===== src/rtl/placar_comando.sv =====
// placar_comando: debounced point-command stage that drives the score adder and
// latches its clamped result back into the team score.
module placar_comando #(
    parameter int DEBOUNCE_CYCLES = 50000,
    parameter int CNT_W           = 16,
    parameter int MAX_SCORE       = 99
) (
    input  logic       clk,
    input  logic       rst_n,
    input  logic       btn_1,
    input  logic       btn_2,
    input  logic       btn_3,
    input  logic       sub_mode,
    input  logic       zerar,
    input  logic [6:0] soma_in,
    input  logic       cout_in,
    output logic [1:0] pontos,
    output logic       cin,
    output logic [6:0] placar,
    output logic       update,
    output logic       erro
);
    typedef enum logic [1:0] {IDLE, DEBOUNCE, APPLY, HOLD} state_t;
    localparam logic [6:0]       MAX7     = 7'(MAX_SCORE);
    localparam logic [CNT_W-1:0] CNT_LAST = CNT_W'(DEBOUNCE_CYCLES - 1);
    state_t           r_state, w_state_nxt;
    logic [2:0]       r_btn_m, r_btn_s;
    logic             r_sub_m, r_sub_s;
    logic [CNT_W-1:0] r_cnt, w_cnt_nxt;
    logic [1:0]       r_pontos, w_pontos_nxt;
    logic             r_cin, w_cin_nxt;
    logic [6:0]       r_placar, w_placar_nxt;
    logic             r_update, w_update_nxt;
    logic             r_erro, w_erro_nxt;
    logic             w_one_hot, w_keep, w_clamp;
    logic [1:0]       w_pts;
    logic [2:0]       w_cap;
    logic [6:0]       w_result;
    assign w_one_hot = (r_btn_s == 3'b001) || (r_btn_s == 3'b010) || (r_btn_s == 3'b100);
    assign w_pts     = r_btn_s[0] ? 2'd1 : r_btn_s[1] ? 2'd2 : 2'd3;
    assign w_cap     = r_pontos == 2'd1 ? 3'b001 : r_pontos == 2'd2 ? 3'b010 : 3'b100;
    assign w_keep    = r_btn_s == w_cap;
    // Subtraction underflows when the adder produces no carry (a borrow occurred).
    assign w_clamp   = r_cin ? !cout_in : soma_in > MAX7;
    assign w_result  = w_clamp ? (r_cin ? 7'd0 : MAX7) : soma_in;
    always_ff @(posedge clk) begin
        if (!rst_n) begin
            r_btn_m  <= '0;
            r_btn_s  <= '0;
            r_sub_m  <= 1'b0;
            r_sub_s  <= 1'b0;
            r_state  <= IDLE;
            r_cnt    <= '0;
            r_pontos <= '0;
            r_cin    <= 1'b0;
            r_placar <= '0;
            r_update <= 1'b0;
            r_erro   <= 1'b0;
        end else begin
            r_btn_m  <= {btn_3, btn_2, btn_1};
            r_btn_s  <= r_btn_m;
            r_sub_m  <= sub_mode;
            r_sub_s  <= r_sub_m;
            r_state  <= w_state_nxt;
            r_cnt    <= w_cnt_nxt;
            r_pontos <= w_pontos_nxt;
            r_cin    <= w_cin_nxt;
            r_placar <= w_placar_nxt;
            r_update <= w_update_nxt;
            r_erro   <= w_erro_nxt;
        end
    end
    always_comb begin
        w_state_nxt  = r_state;
        w_cnt_nxt    = r_cnt;
        w_pontos_nxt = r_pontos;
        w_cin_nxt    = r_cin;
        w_placar_nxt = r_placar;
        w_update_nxt = 1'b0;
        w_erro_nxt   = r_erro;
        case (r_state)
            IDLE: if (w_one_hot) begin
                w_pontos_nxt = w_pts;
                w_cin_nxt    = r_sub_s;
                w_cnt_nxt    = '0;
                w_state_nxt  = DEBOUNCE;
            end
            DEBOUNCE: begin
                w_state_nxt = !w_keep ? IDLE : r_cnt == CNT_LAST ? APPLY : DEBOUNCE;
                w_cnt_nxt   = (w_keep && r_cnt != CNT_LAST) ? r_cnt + 1'b1 : r_cnt;
            end
            APPLY: begin
                w_placar_nxt = w_result;
                w_erro_nxt   = w_clamp;
                w_update_nxt = 1'b1;
                w_state_nxt  = HOLD;
            end
            HOLD:    w_state_nxt = r_btn_s == 3'b000 ? IDLE : HOLD;
            default: w_state_nxt = IDLE;
        endcase
        if (zerar) begin
            w_placar_nxt = '0;
            w_erro_nxt   = 1'b0;
            w_update_nxt = 1'b0;
            w_cnt_nxt    = '0;
            w_state_nxt  = IDLE;
        end
    end
    assign pontos = r_pontos;
    assign cin    = r_cin;
    assign placar = r_placar;
    assign update = r_update;
    assign erro   = r_erro;
endmodule


===== config.mk =====
export PLATFORM = asap7
export DESIGN_NAME = placar_comando
export DESIGN_NICKNAME = d
export VERILOG_FILES = /design/src/rtl/placar_comando.sv
export SDC_FILE = /design/constraint.sdc
export NUM_CORES = 1
export LEC_CHECK = 0
export BUFFER_PORTS_ARGS = -buffer_cell BUFx4_ASAP7_75t_R
export CAP_MARGIN = 20
export CORE_ASPECT_RATIO = 0.6
export CORE_MARGIN = 1
export CORE_UTILIZATION = 60
export CORNER = TC
export CTS_CLUSTER_SIZE = 10
export DETAILED_ROUTE_END_ITERATION = 8
export PLACE_DENSITY_LB_ADDON = 0.3
export SYNTH_ARGS = -nofsm -noshare
export SYNTH_HDL_FRONTEND = slang
export SYNTH_SLANG_ARGS = --single-unit
export TNS_END_PERCENT = 50

===== constraint.sdc =====
# times in ps, capacitances in fF
create_clock -name clk -period 637 [get_ports clk]
set_input_delay 127.4 -clock clk [delete_from_list [all_inputs] [get_ports clk]]
set_output_delay 127.4 -clock clk [all_outputs]
set_load 5 [all_outputs]

### Word level (Yosys, flattened, before mapping)

Index checks and enable logic that the tools add are counted.

| word-level totals | value |
|---|---|
| register bits after elaboration | 38 |
| output and inout bits | 12 |
| input bits | 15 |

| cells by class | value |
|---|---|
| bitwise logic cells | 1 |
| add/subtract/negate cells | 1 |
| $lt $le $gt $ge | 1 |
| equal/unequal tests | 13 |
| reduce and logical (&&, ||, !) cells | 10 |
| multiplexer cells | 16 |

Operators by type and width:

| cell | number |
|---|---|
| $mux W16 | 2 |
| $pmux W16 S2 | 1 |
| $add A16 B1 Y16 const B | 1 |
| $eq A16 B16 Y1 const B | 1 |
| $ne A16 B16 Y1 const B | 1 |
| $mux W7 | 2 |
| $mux W2 | 5 |
| $pmux W2 S4 | 1 |
| $gt A7 B7 Y1 const B | 1 |
| $eq A2 B2 Y1 const B | 3 |
| $mux W3 | 2 |
| $eq A2 B1 Y1 const B | 2 |
| $ne A2 B2 Y1 const B | 2 |
| $eq A3 B1 Y1 const B | 1 |
| $eq A3 B2 Y1 const B | 1 |
| $eq A3 B3 Y1 | 1 |
| $eq A3 B3 Y1 const B | 1 |
| $logic_not A3 Y1 | 1 |
| $mux W1 | 3 |
| $reduce_and A3 Y1 | 1 |
| $logic_not A2 Y1 | 1 |
| $logic_or A1 B1 Y1 | 2 |
| $reduce_and A2 Y1 | 1 |
| $reduce_bool A2 Y1 | 1 |
| other kinds (4) | 4 |

### Depth between registers and ports, before layout

Gate-level depths: netlist of run 1.

| depth | value |
|---|---|
| depth in word-level cells | 7 |
| gate-level depth with buffers | 9 |
| gate-level depth less buffers | 6 |

### Worst setup path before layout of run 1

OpenSTA, ideal clock, no wires.

| path | value |
|---|---|
| path type | flip-flop to flip-flop |
| start point | register r_cnt[0] |
| end point | register r_cnt[14] |
| setup slack | 303.2 ps |
| data required time | 616.9 ps |
| cell stages (with the launch flop) | 9 |
| library setup time | 20.1 ps |
| arrival | 313.7 ps |
| path through | DFFHQNx1 BUFx6f OR4x1 BUFx6f OR5x1 OR4x1 NOR2x1 AO31x2 AND3x2 |

| between the ends | value |
|---|---|
| word-level cells in the longest chain between the ends | 4 |

Ends and longest elaborated chain:

| what | RTL line | RTL |
|---|---|---|
| from (decl) | 29 | `logic [CNT_W-1:0] r_cnt, w_cnt_nxt;` |
| from (signal assigned) | 65 | `r_cnt <= w_cnt_nxt;` |
| branches (longest 4 deep; another with $add A16 B1 Y16) | - |  |

Parallel ways; which one is timed is not known. The select of a mux whose other input is x is not followed.
A chain may end at the register's enable or synchronous reset.

### Worst setup path after layout of run 1

| path | value |
|---|---|
| start point | register r_cnt[0] |
| end point | register r_cnt[12] |

The elaborated chain is that of the path after synthesis.

==> metrics.cfg, run 1 <==
[outcome]
status = finished, final reports clean

[sta]
report.final.slew_viol_count = 0
rsz0062_at_grt = false
fmax_mhz = 2769
layout_min_cycle_time_ps = 361.1
worstMarginPinSlew_ps = 187.1
setup_slack_ps = 275.9
fin_crit_sh = 0.5669
fin_setup_tns_ps = 0
relSlewSlack = 0.4154
fin_skew_ps = 5.140
setup_viol = 0
finalHoldViolations = 0

[cts]
cts-root-buf = BUFx2
cts_sinks = 38
cts.repair.resized = 0
cts_tree = built
numCtsBuffers = 5
htreeDepth = 2
clkSlewWorstSetupHoldPaths_ps = 39
postCtsSetupRepairBufs = 0
cts_buffer_depth = 2
clk_latency_ps = 55
cts_hold_buf = 0

[drt]
routed_wl_um = 476
antenna_left = 0
wl_m3_um = 207
dr.first_iter.drc_count = 83
avgViaCountPerCell = 7.028
drc = 0
wire_per_inst_um = 1.682
wl_m4_um = 63
top_layer = M5
drt_first_pass_iters = 4
vias = 1989
wl_m2_um = 191

[critical_path]
crit_type = reg2reg
cp.required_ps = 680
worstPathMaxFanout = 7
critPathBufInv = 1
crit_path_top_delay_cell = DFFHQNx1
crit_top_cell = OR4x1
crit_chain = OR4x1 -> OR5x1 -> OR4x1 -> INVx1 -> AND5x1 -> AO21x2
cp_top_family = simple AND/OR/NAND/NOR gates
max_stage_delay_ps = 79
endpoint_kind = flop
cp.arrival_ps = 404
cp-start-kind = flop

[floorplanning]
core_um2 = 44.32
pin_count = 27
dieArea_um2 = 77.30
die_h_um = 7.222
start_util = 0.6155
rows = 19
die_x_um = 10.70

[synth]
synth-xor-area-share = 0.01176
synth_adder_area_share = 0
synth_comb_area_leader = simple AND/OR/NAND/NOR gates
ys_seq_elements = 38
synth_area_um2 = 27.28
synth_nets = 232
synth-simple-area-share = 0.2806
syn_inst = 217
syn_area_per_cell_um2 = 0.1257
synth_cell_types = 31
yosysSeqAreaShare = 0.4062
synth_compound_area_frac = 0.2223
synth_warnings = 1

[placement]
port_buffers = 26
place_ws_ps = 282.1
dp_hpwl_um = 354
place_congestion = 0.5538

[grt]
grt_max_degree = 17
first_global_vias = 1775
track_usage = 0.08030
grt_pass1_wl_um = 790
overflow = 0

[power_and_ir_drop]
irDropWorstVdd_mv = 2.277
power.density_mw_per_mm2 = 4832
cellLeakagePower_nw = 29.63

[finish]
antenna_cells = 0
seq_area_um2 = 11.08
multi_input_area_um2 = 14.04
areaGrowthSynthToFinish_pct = 16.46
nets = 259
fin_util = 0.7168
drive_gt1_frac = 0.3224
fill_cells = 230

[job]
cap_violations = 0

[min_path]
min_path_type = reg2reg

## routing by layer
layer  global-route usage  vias to the layer above
M6                      0                        0
M1                      -                      811
M3                 0.1377                      151
M5                0.01676                        0
M4                0.03470                       25
M2                 0.2048                     1002
M7                      0                        -
## layout make-up
class                           count  area share
Timing Repair Buffer               26     0.08352
Clock inverter                      1    0.002295
Tap cell                           38     0.03488
Inverter                           36     0.04956
Clock buffer                        7     0.03901
Sequential cell                    38      0.3488
Multi-Input combinational cell    137      0.4419
## layout by cell type, fill, tap and decap left out, types with 3 or more instances in the layout
| cell type | instances |
|---|---|
| NAND2x1 | 10 |
| AND3x1 | 12 |
| AO21x1 | 15 |
| AO32x1 | 6 |
| OAI21x1 | 3 |
| BUFx2 | 5 |
| INVx1 | 36 |
| BUFx4 | 26 |
| OR4x1 | 6 |
| AND2x2 | 18 |
| AND5x1 | 6 |
| OA211x2 | 9 |
| OR3x1 | 7 |
| NOR2x1 | 12 |
| AND4x1 | 4 |
| DFFHQNx1 | 38 |
| OA21x2 | 8 |
## Yosys cell counts, drive strengths merged
master / instances / share of area
NOR2: 12 / 0.038
AND4: 4 / 0.015
AOI221: 1 / 0.0075
BUF: 6 / 0.021
XNOR2: 1 / 0.0059
OR3: 7 / 0.022
OR5: 2 / 0.0086
OAI21: 3 / 0.013
AND5: 6 / 0.026
AO22: 2 / 0.0096
OA21: 8 / 0.030
AO211: 1 / 0.0086
AOI211: 1 / 0.0064
NAND2: 10 / 0.032
DFFHQN: 38 / 0.41
AND2: 18 / 0.058
OR2: 2 / 0.0064
OR4: 6 / 0.022
NOR3: 1 / 0.0059
OA211: 9 / 0.038
AO32: 6 / 0.026
OAI22: 2 / 0.011
AO21: 17 / 0.056
AO31: 1 / 0.0086
AOI21: 2 / 0.0086
INV: 36 / 0.058
AND3: 14 / 0.046
XOR2: 1 / 0.0059
## worst paths after layout
path,slack [ps],start,endpoint,cells past startpoint
hold reg to reg,59,r_btn_m[0]$_SDFF_PN0_,r_btn_s[0]$_SDFF_PN0_,2
setup reg to reg,276,r_cnt[0]$_SDFFE_PP0P_,r_cnt[12]$_SDFFE_PP0P_,6
setup / recovery,276,r_cnt[0]$_SDFFE_PP0P_,r_cnt[12]$_SDFFE_PP0P_,6
hold / removal,59,r_btn_m[0]$_SDFF_PN0_,r_btn_s[0]$_SDFF_PN0_,2
## cell families after synthesis
kind of cell           after synthesis
buffers and inverters               42
XOR/XNOR                             2
AND/OR/NAND/NOR                     82
AO/OA/AOI/OAI                       53
flip-flops                          38
## worst min-delay path, cell delays in order, from the launching register on
cell      delay, ps
DFFHQNx1         53
INVx1             8
AND2x2           19
## state kept, by name, summed over array words and instances (netlist names), 2 cells and up
signal and flops:
r_cnt 16, placar 7, r_btn_m 3, r_btn_s 3, pontos 2, r_state 2
## report_power, final
part / leakage [nW] / switching, mW / internal (mW) / total (mW)
clock: 1.85 / 0.0253 / 0.0397 / 0.0650
combinational: 19.4 / 0.00796 / 0.00786 / 0.0158
sequential: 8.39 / 0.00130 / 0.0714 / 0.0727
total: 29.6 / 0.0345 / 0.119 / 0.154
## metrics by stage
stage | std cells | hold WS [ps] | power (mW) | cell area (um2)
final | 283 | 58.84 | 0.1535 | 31.77
after global routing | 283 | 60.31 | 0.1572 | 31.77
after global placement | 275 | 60.44 | 0.09143 | 30.46
after floorplan | 217 | 59.26 | 0.08691 | 27.28
after CTS | 283 | 59.04 | 0.1541 | 31.77
after detailed placement | 275 | 60.99 | 0.09167 | 30.46
Power figures use the tool's default switching activity.
==> inputs of run 2 (changes only) <==
--- a/config.mk
+++ b/config.mk
@@ -9,7 +9,7 @@
 export CAP_MARGIN = 20
 export CORE_ASPECT_RATIO = 0.6
 export CORE_MARGIN = 1
-export CORE_UTILIZATION = 60
+export CORE_UTILIZATION = 52
 export CORNER = TC
 export CTS_CLUSTER_SIZE = 10
 export DETAILED_ROUTE_END_ITERATION = 8
==> constraint.sdc (replaced) <==
# times in ps, capacitances in fF
create_clock -name clk -period 330 [get_ports clk]
set_input_delay 66 -clock clk [delete_from_list [all_inputs] [get_ports clk]]
set_output_delay 66 -clock clk [all_outputs]
set_load 5 [all_outputs]
==> run 2 against run 1 <==
Worst hold slack worse by 29 ps. Largest cell class unchanged. Worst setup slack worse by 260 ps. Clock skew is 0.22 ps lower. Maximum frequency is 15% higher. Critical path type unchanged. Flip-flop and latch count stayed put. Cell count is 3.2% higher.
==> metrics.cfg, run 2 (synthesis gave the netlist of run 1 again) <==
[critical_path]
crit_path_top_delay_cell = DFFHQNx1
worstPathMaxFanout = 5  ; -2
crit_type = reg2reg
cp-start-kind = flop
endpoint_kind = flop
crit_top_cell = OR4x1
crit_chain = OR4x1 -> OR5x1 -> OR4x1 -> INVx1 -> AND5x1 -> AO21x2
cp.required_ps = 374  ; -306 ps
max_stage_delay_ps = 64  ; -15 ps
cp.arrival_ps = 357  ; -47 ps

[finish]
final_common_cell = DFFHQNx1
fin_util = 0.6480  ; -0.06881
fill_cells = 272  ; +18%
mostFrequentLayoutCells = DFFHQNx1 (38), INVx1 (36), BUFx4 (26)
antenna_cells = 0  ; unchanged
drive_gt1_frac = 0.3413  ; +0.01882
largest_reg_flops = 16  ; unchanged
instances_no_fill = 292  ; +3.2%
top_register = r_cnt
areaGrowthSynthToFinish_pct = 19.13
nets = 266  ; +2.7%

[power_and_ir_drop]
irDropWorstVdd_mv = 4.575  ; +100%
fin_total_pwr_mw = 0.2968  ; +93%
power.density_mw_per_mm2 = 9133  ; +89%
cellLeakagePower_nw = 31.25  ; +5.5%

[cts]
cts_tree = built
cts.repair.resized = 0  ; unchanged
numCtsBuffers = 5  ; unchanged
postCtsSetupRepairBufs = 0  ; unchanged
cts-root-buf = BUFx2
cts_sinks = 38  ; unchanged
htreeDepth = 2  ; unchanged
clk_latency_ps = 56  ; about the same
cts_hold_buf = 0  ; unchanged
clkSlewWorstSetupHoldPaths_ps = 38  ; about the same
cts_buffer_depth = 2  ; unchanged

[job]
cap_violations = 0  ; unchanged

[sta]
rsz0062_at_grt = false
holdWs_ps = 30.20  ; -28.64 ps
fin_setup_tns_ps = 0  ; unchanged
finalHoldViolations = 0  ; unchanged
relSlewSlack = 0.6882  ; +0.2728
layout_min_cycle_time_ps = 313.0  ; -48.06 ps
setup_viol = 0  ; unchanged
fin_crit_sh = 0.9486  ; +0.3817
fmax_mhz = 3195  ; +15%
report.final.slew_viol_count = 0  ; unchanged
fin_skew_ps = 4.915  ; -0.2247 ps
worstMarginPinSlew_ps = 99.78  ; -87.29 ps

[drt]
dr.first_iter.drc_count = 51  ; -39%
drt_first_pass_iters = 4  ; unchanged
vias = 2078  ; +4.5%
wire_per_inst_um = 1.736  ; +3.2%
drc = 0  ; unchanged
routed_wl_um = 507  ; +6.5%
avgViaCountPerCell = 7.116  ; +1.3%
antenna_left = 0  ; unchanged

[floorplanning]
core_um2 = 50.16  ; +13%
die_x_um = 11.35  ; +6.0%
pin_count = 27  ; unchanged
rows = 20  ; +1
dieArea_um2 = 86.37  ; +12%
start_util = 0.5439  ; -0.07157
die_h_um = 7.610  ; +5.4%

[grt]
grt_pass1_wl_um = 823  ; +4.2%
grt_max_degree = 16  ; -1
track_usage = 0.07579  ; -0.004509
overflow = 0  ; unchanged
first_global_vias = 1799  ; +1.4%

[placement]
dp_cells = 284  ; +3.3%
place_congestion = 0.5502  ; -0.65%
dp_hpwl_um = 380.1  ; +7.4%
port_buffers = 26  ; unchanged

[outcome]
status = finished, final reports clean

[min_path]
min_path_type = in2reg

-- run 2: cell types whose count changed in the layout (fill, tap and decap cells not counted), sizes merged --
cell / previous run / this run
BUF: 33 / 40
-- run 2: cell type report --
class / instances / area (um2) / area share
inverter: 36 / 1.575 / 0.04845
clock buffer: 7 / 1.239 / 0.03813
multi-input combinational: 137 / 14.04 / 0.4320
tap: 40 / 1.166 / 0.03589
timing repair buffer: 33 / 3.324 / 0.1023
sequential: 38 / 11.08 / 0.3410
clock inverter: 1 / 0.07290 / 0.002243
-- run 2: critical path: cells and delay by family, from the launching register on --
family          cells  cell delay (ps)
buf+inv             1               14
flops               1               64
compound gates      1               18
simple gates        4              204
-- run 2: per-layer routing --
layer  vias up  GRT usage  share of wire  wire length, um
M7           -          0              0                0
M5           0    0.02488          0.039               20
M6           0          0              0                0
M4          22    0.03177           0.13               66
M1         825          -              -                -
M2        1057     0.1969           0.43              218
M3         174     0.1233           0.40              201
-- run 2: report_power, final --
group,internal [mW],switching [mW]
Sequential,0.138,0.00211
Clock,0.0765,0.0490
Combinational,0.0155,0.0158
Total,0.230,0.0669
-- run 2: path summary, 6_finish.rpt --
check                                            from                endpoint  slack [ps]  depth (start not counted)
worst max-delay path            r_cnt[2]$_SDFFE_PP0P_  r_cnt[12]$_SDFFE_PP0P_          17                          6
worst min-delay path                            btn_1   r_btn_m[0]$_SDFF_PN0_          30                          2
worst max register to register  r_cnt[2]$_SDFFE_PP0P_  r_cnt[12]$_SDFFE_PP0P_          17                          6
worst min register to register  r_btn_m[1]$_SDFF_PN0_   r_btn_s[1]$_SDFF_PN0_          59                          2
-- run 2: metrics by stage --
stage | setup slack, ps | cell area (um2)
after floorplan | -1.189 | 27.28
after global placement | 30.91 | 31.19
after detailed placement | 24.19 | 31.19
after CTS | 18.05 | 32.50
after global routing | 13.97 | 32.50
final | 16.97 | 32.50
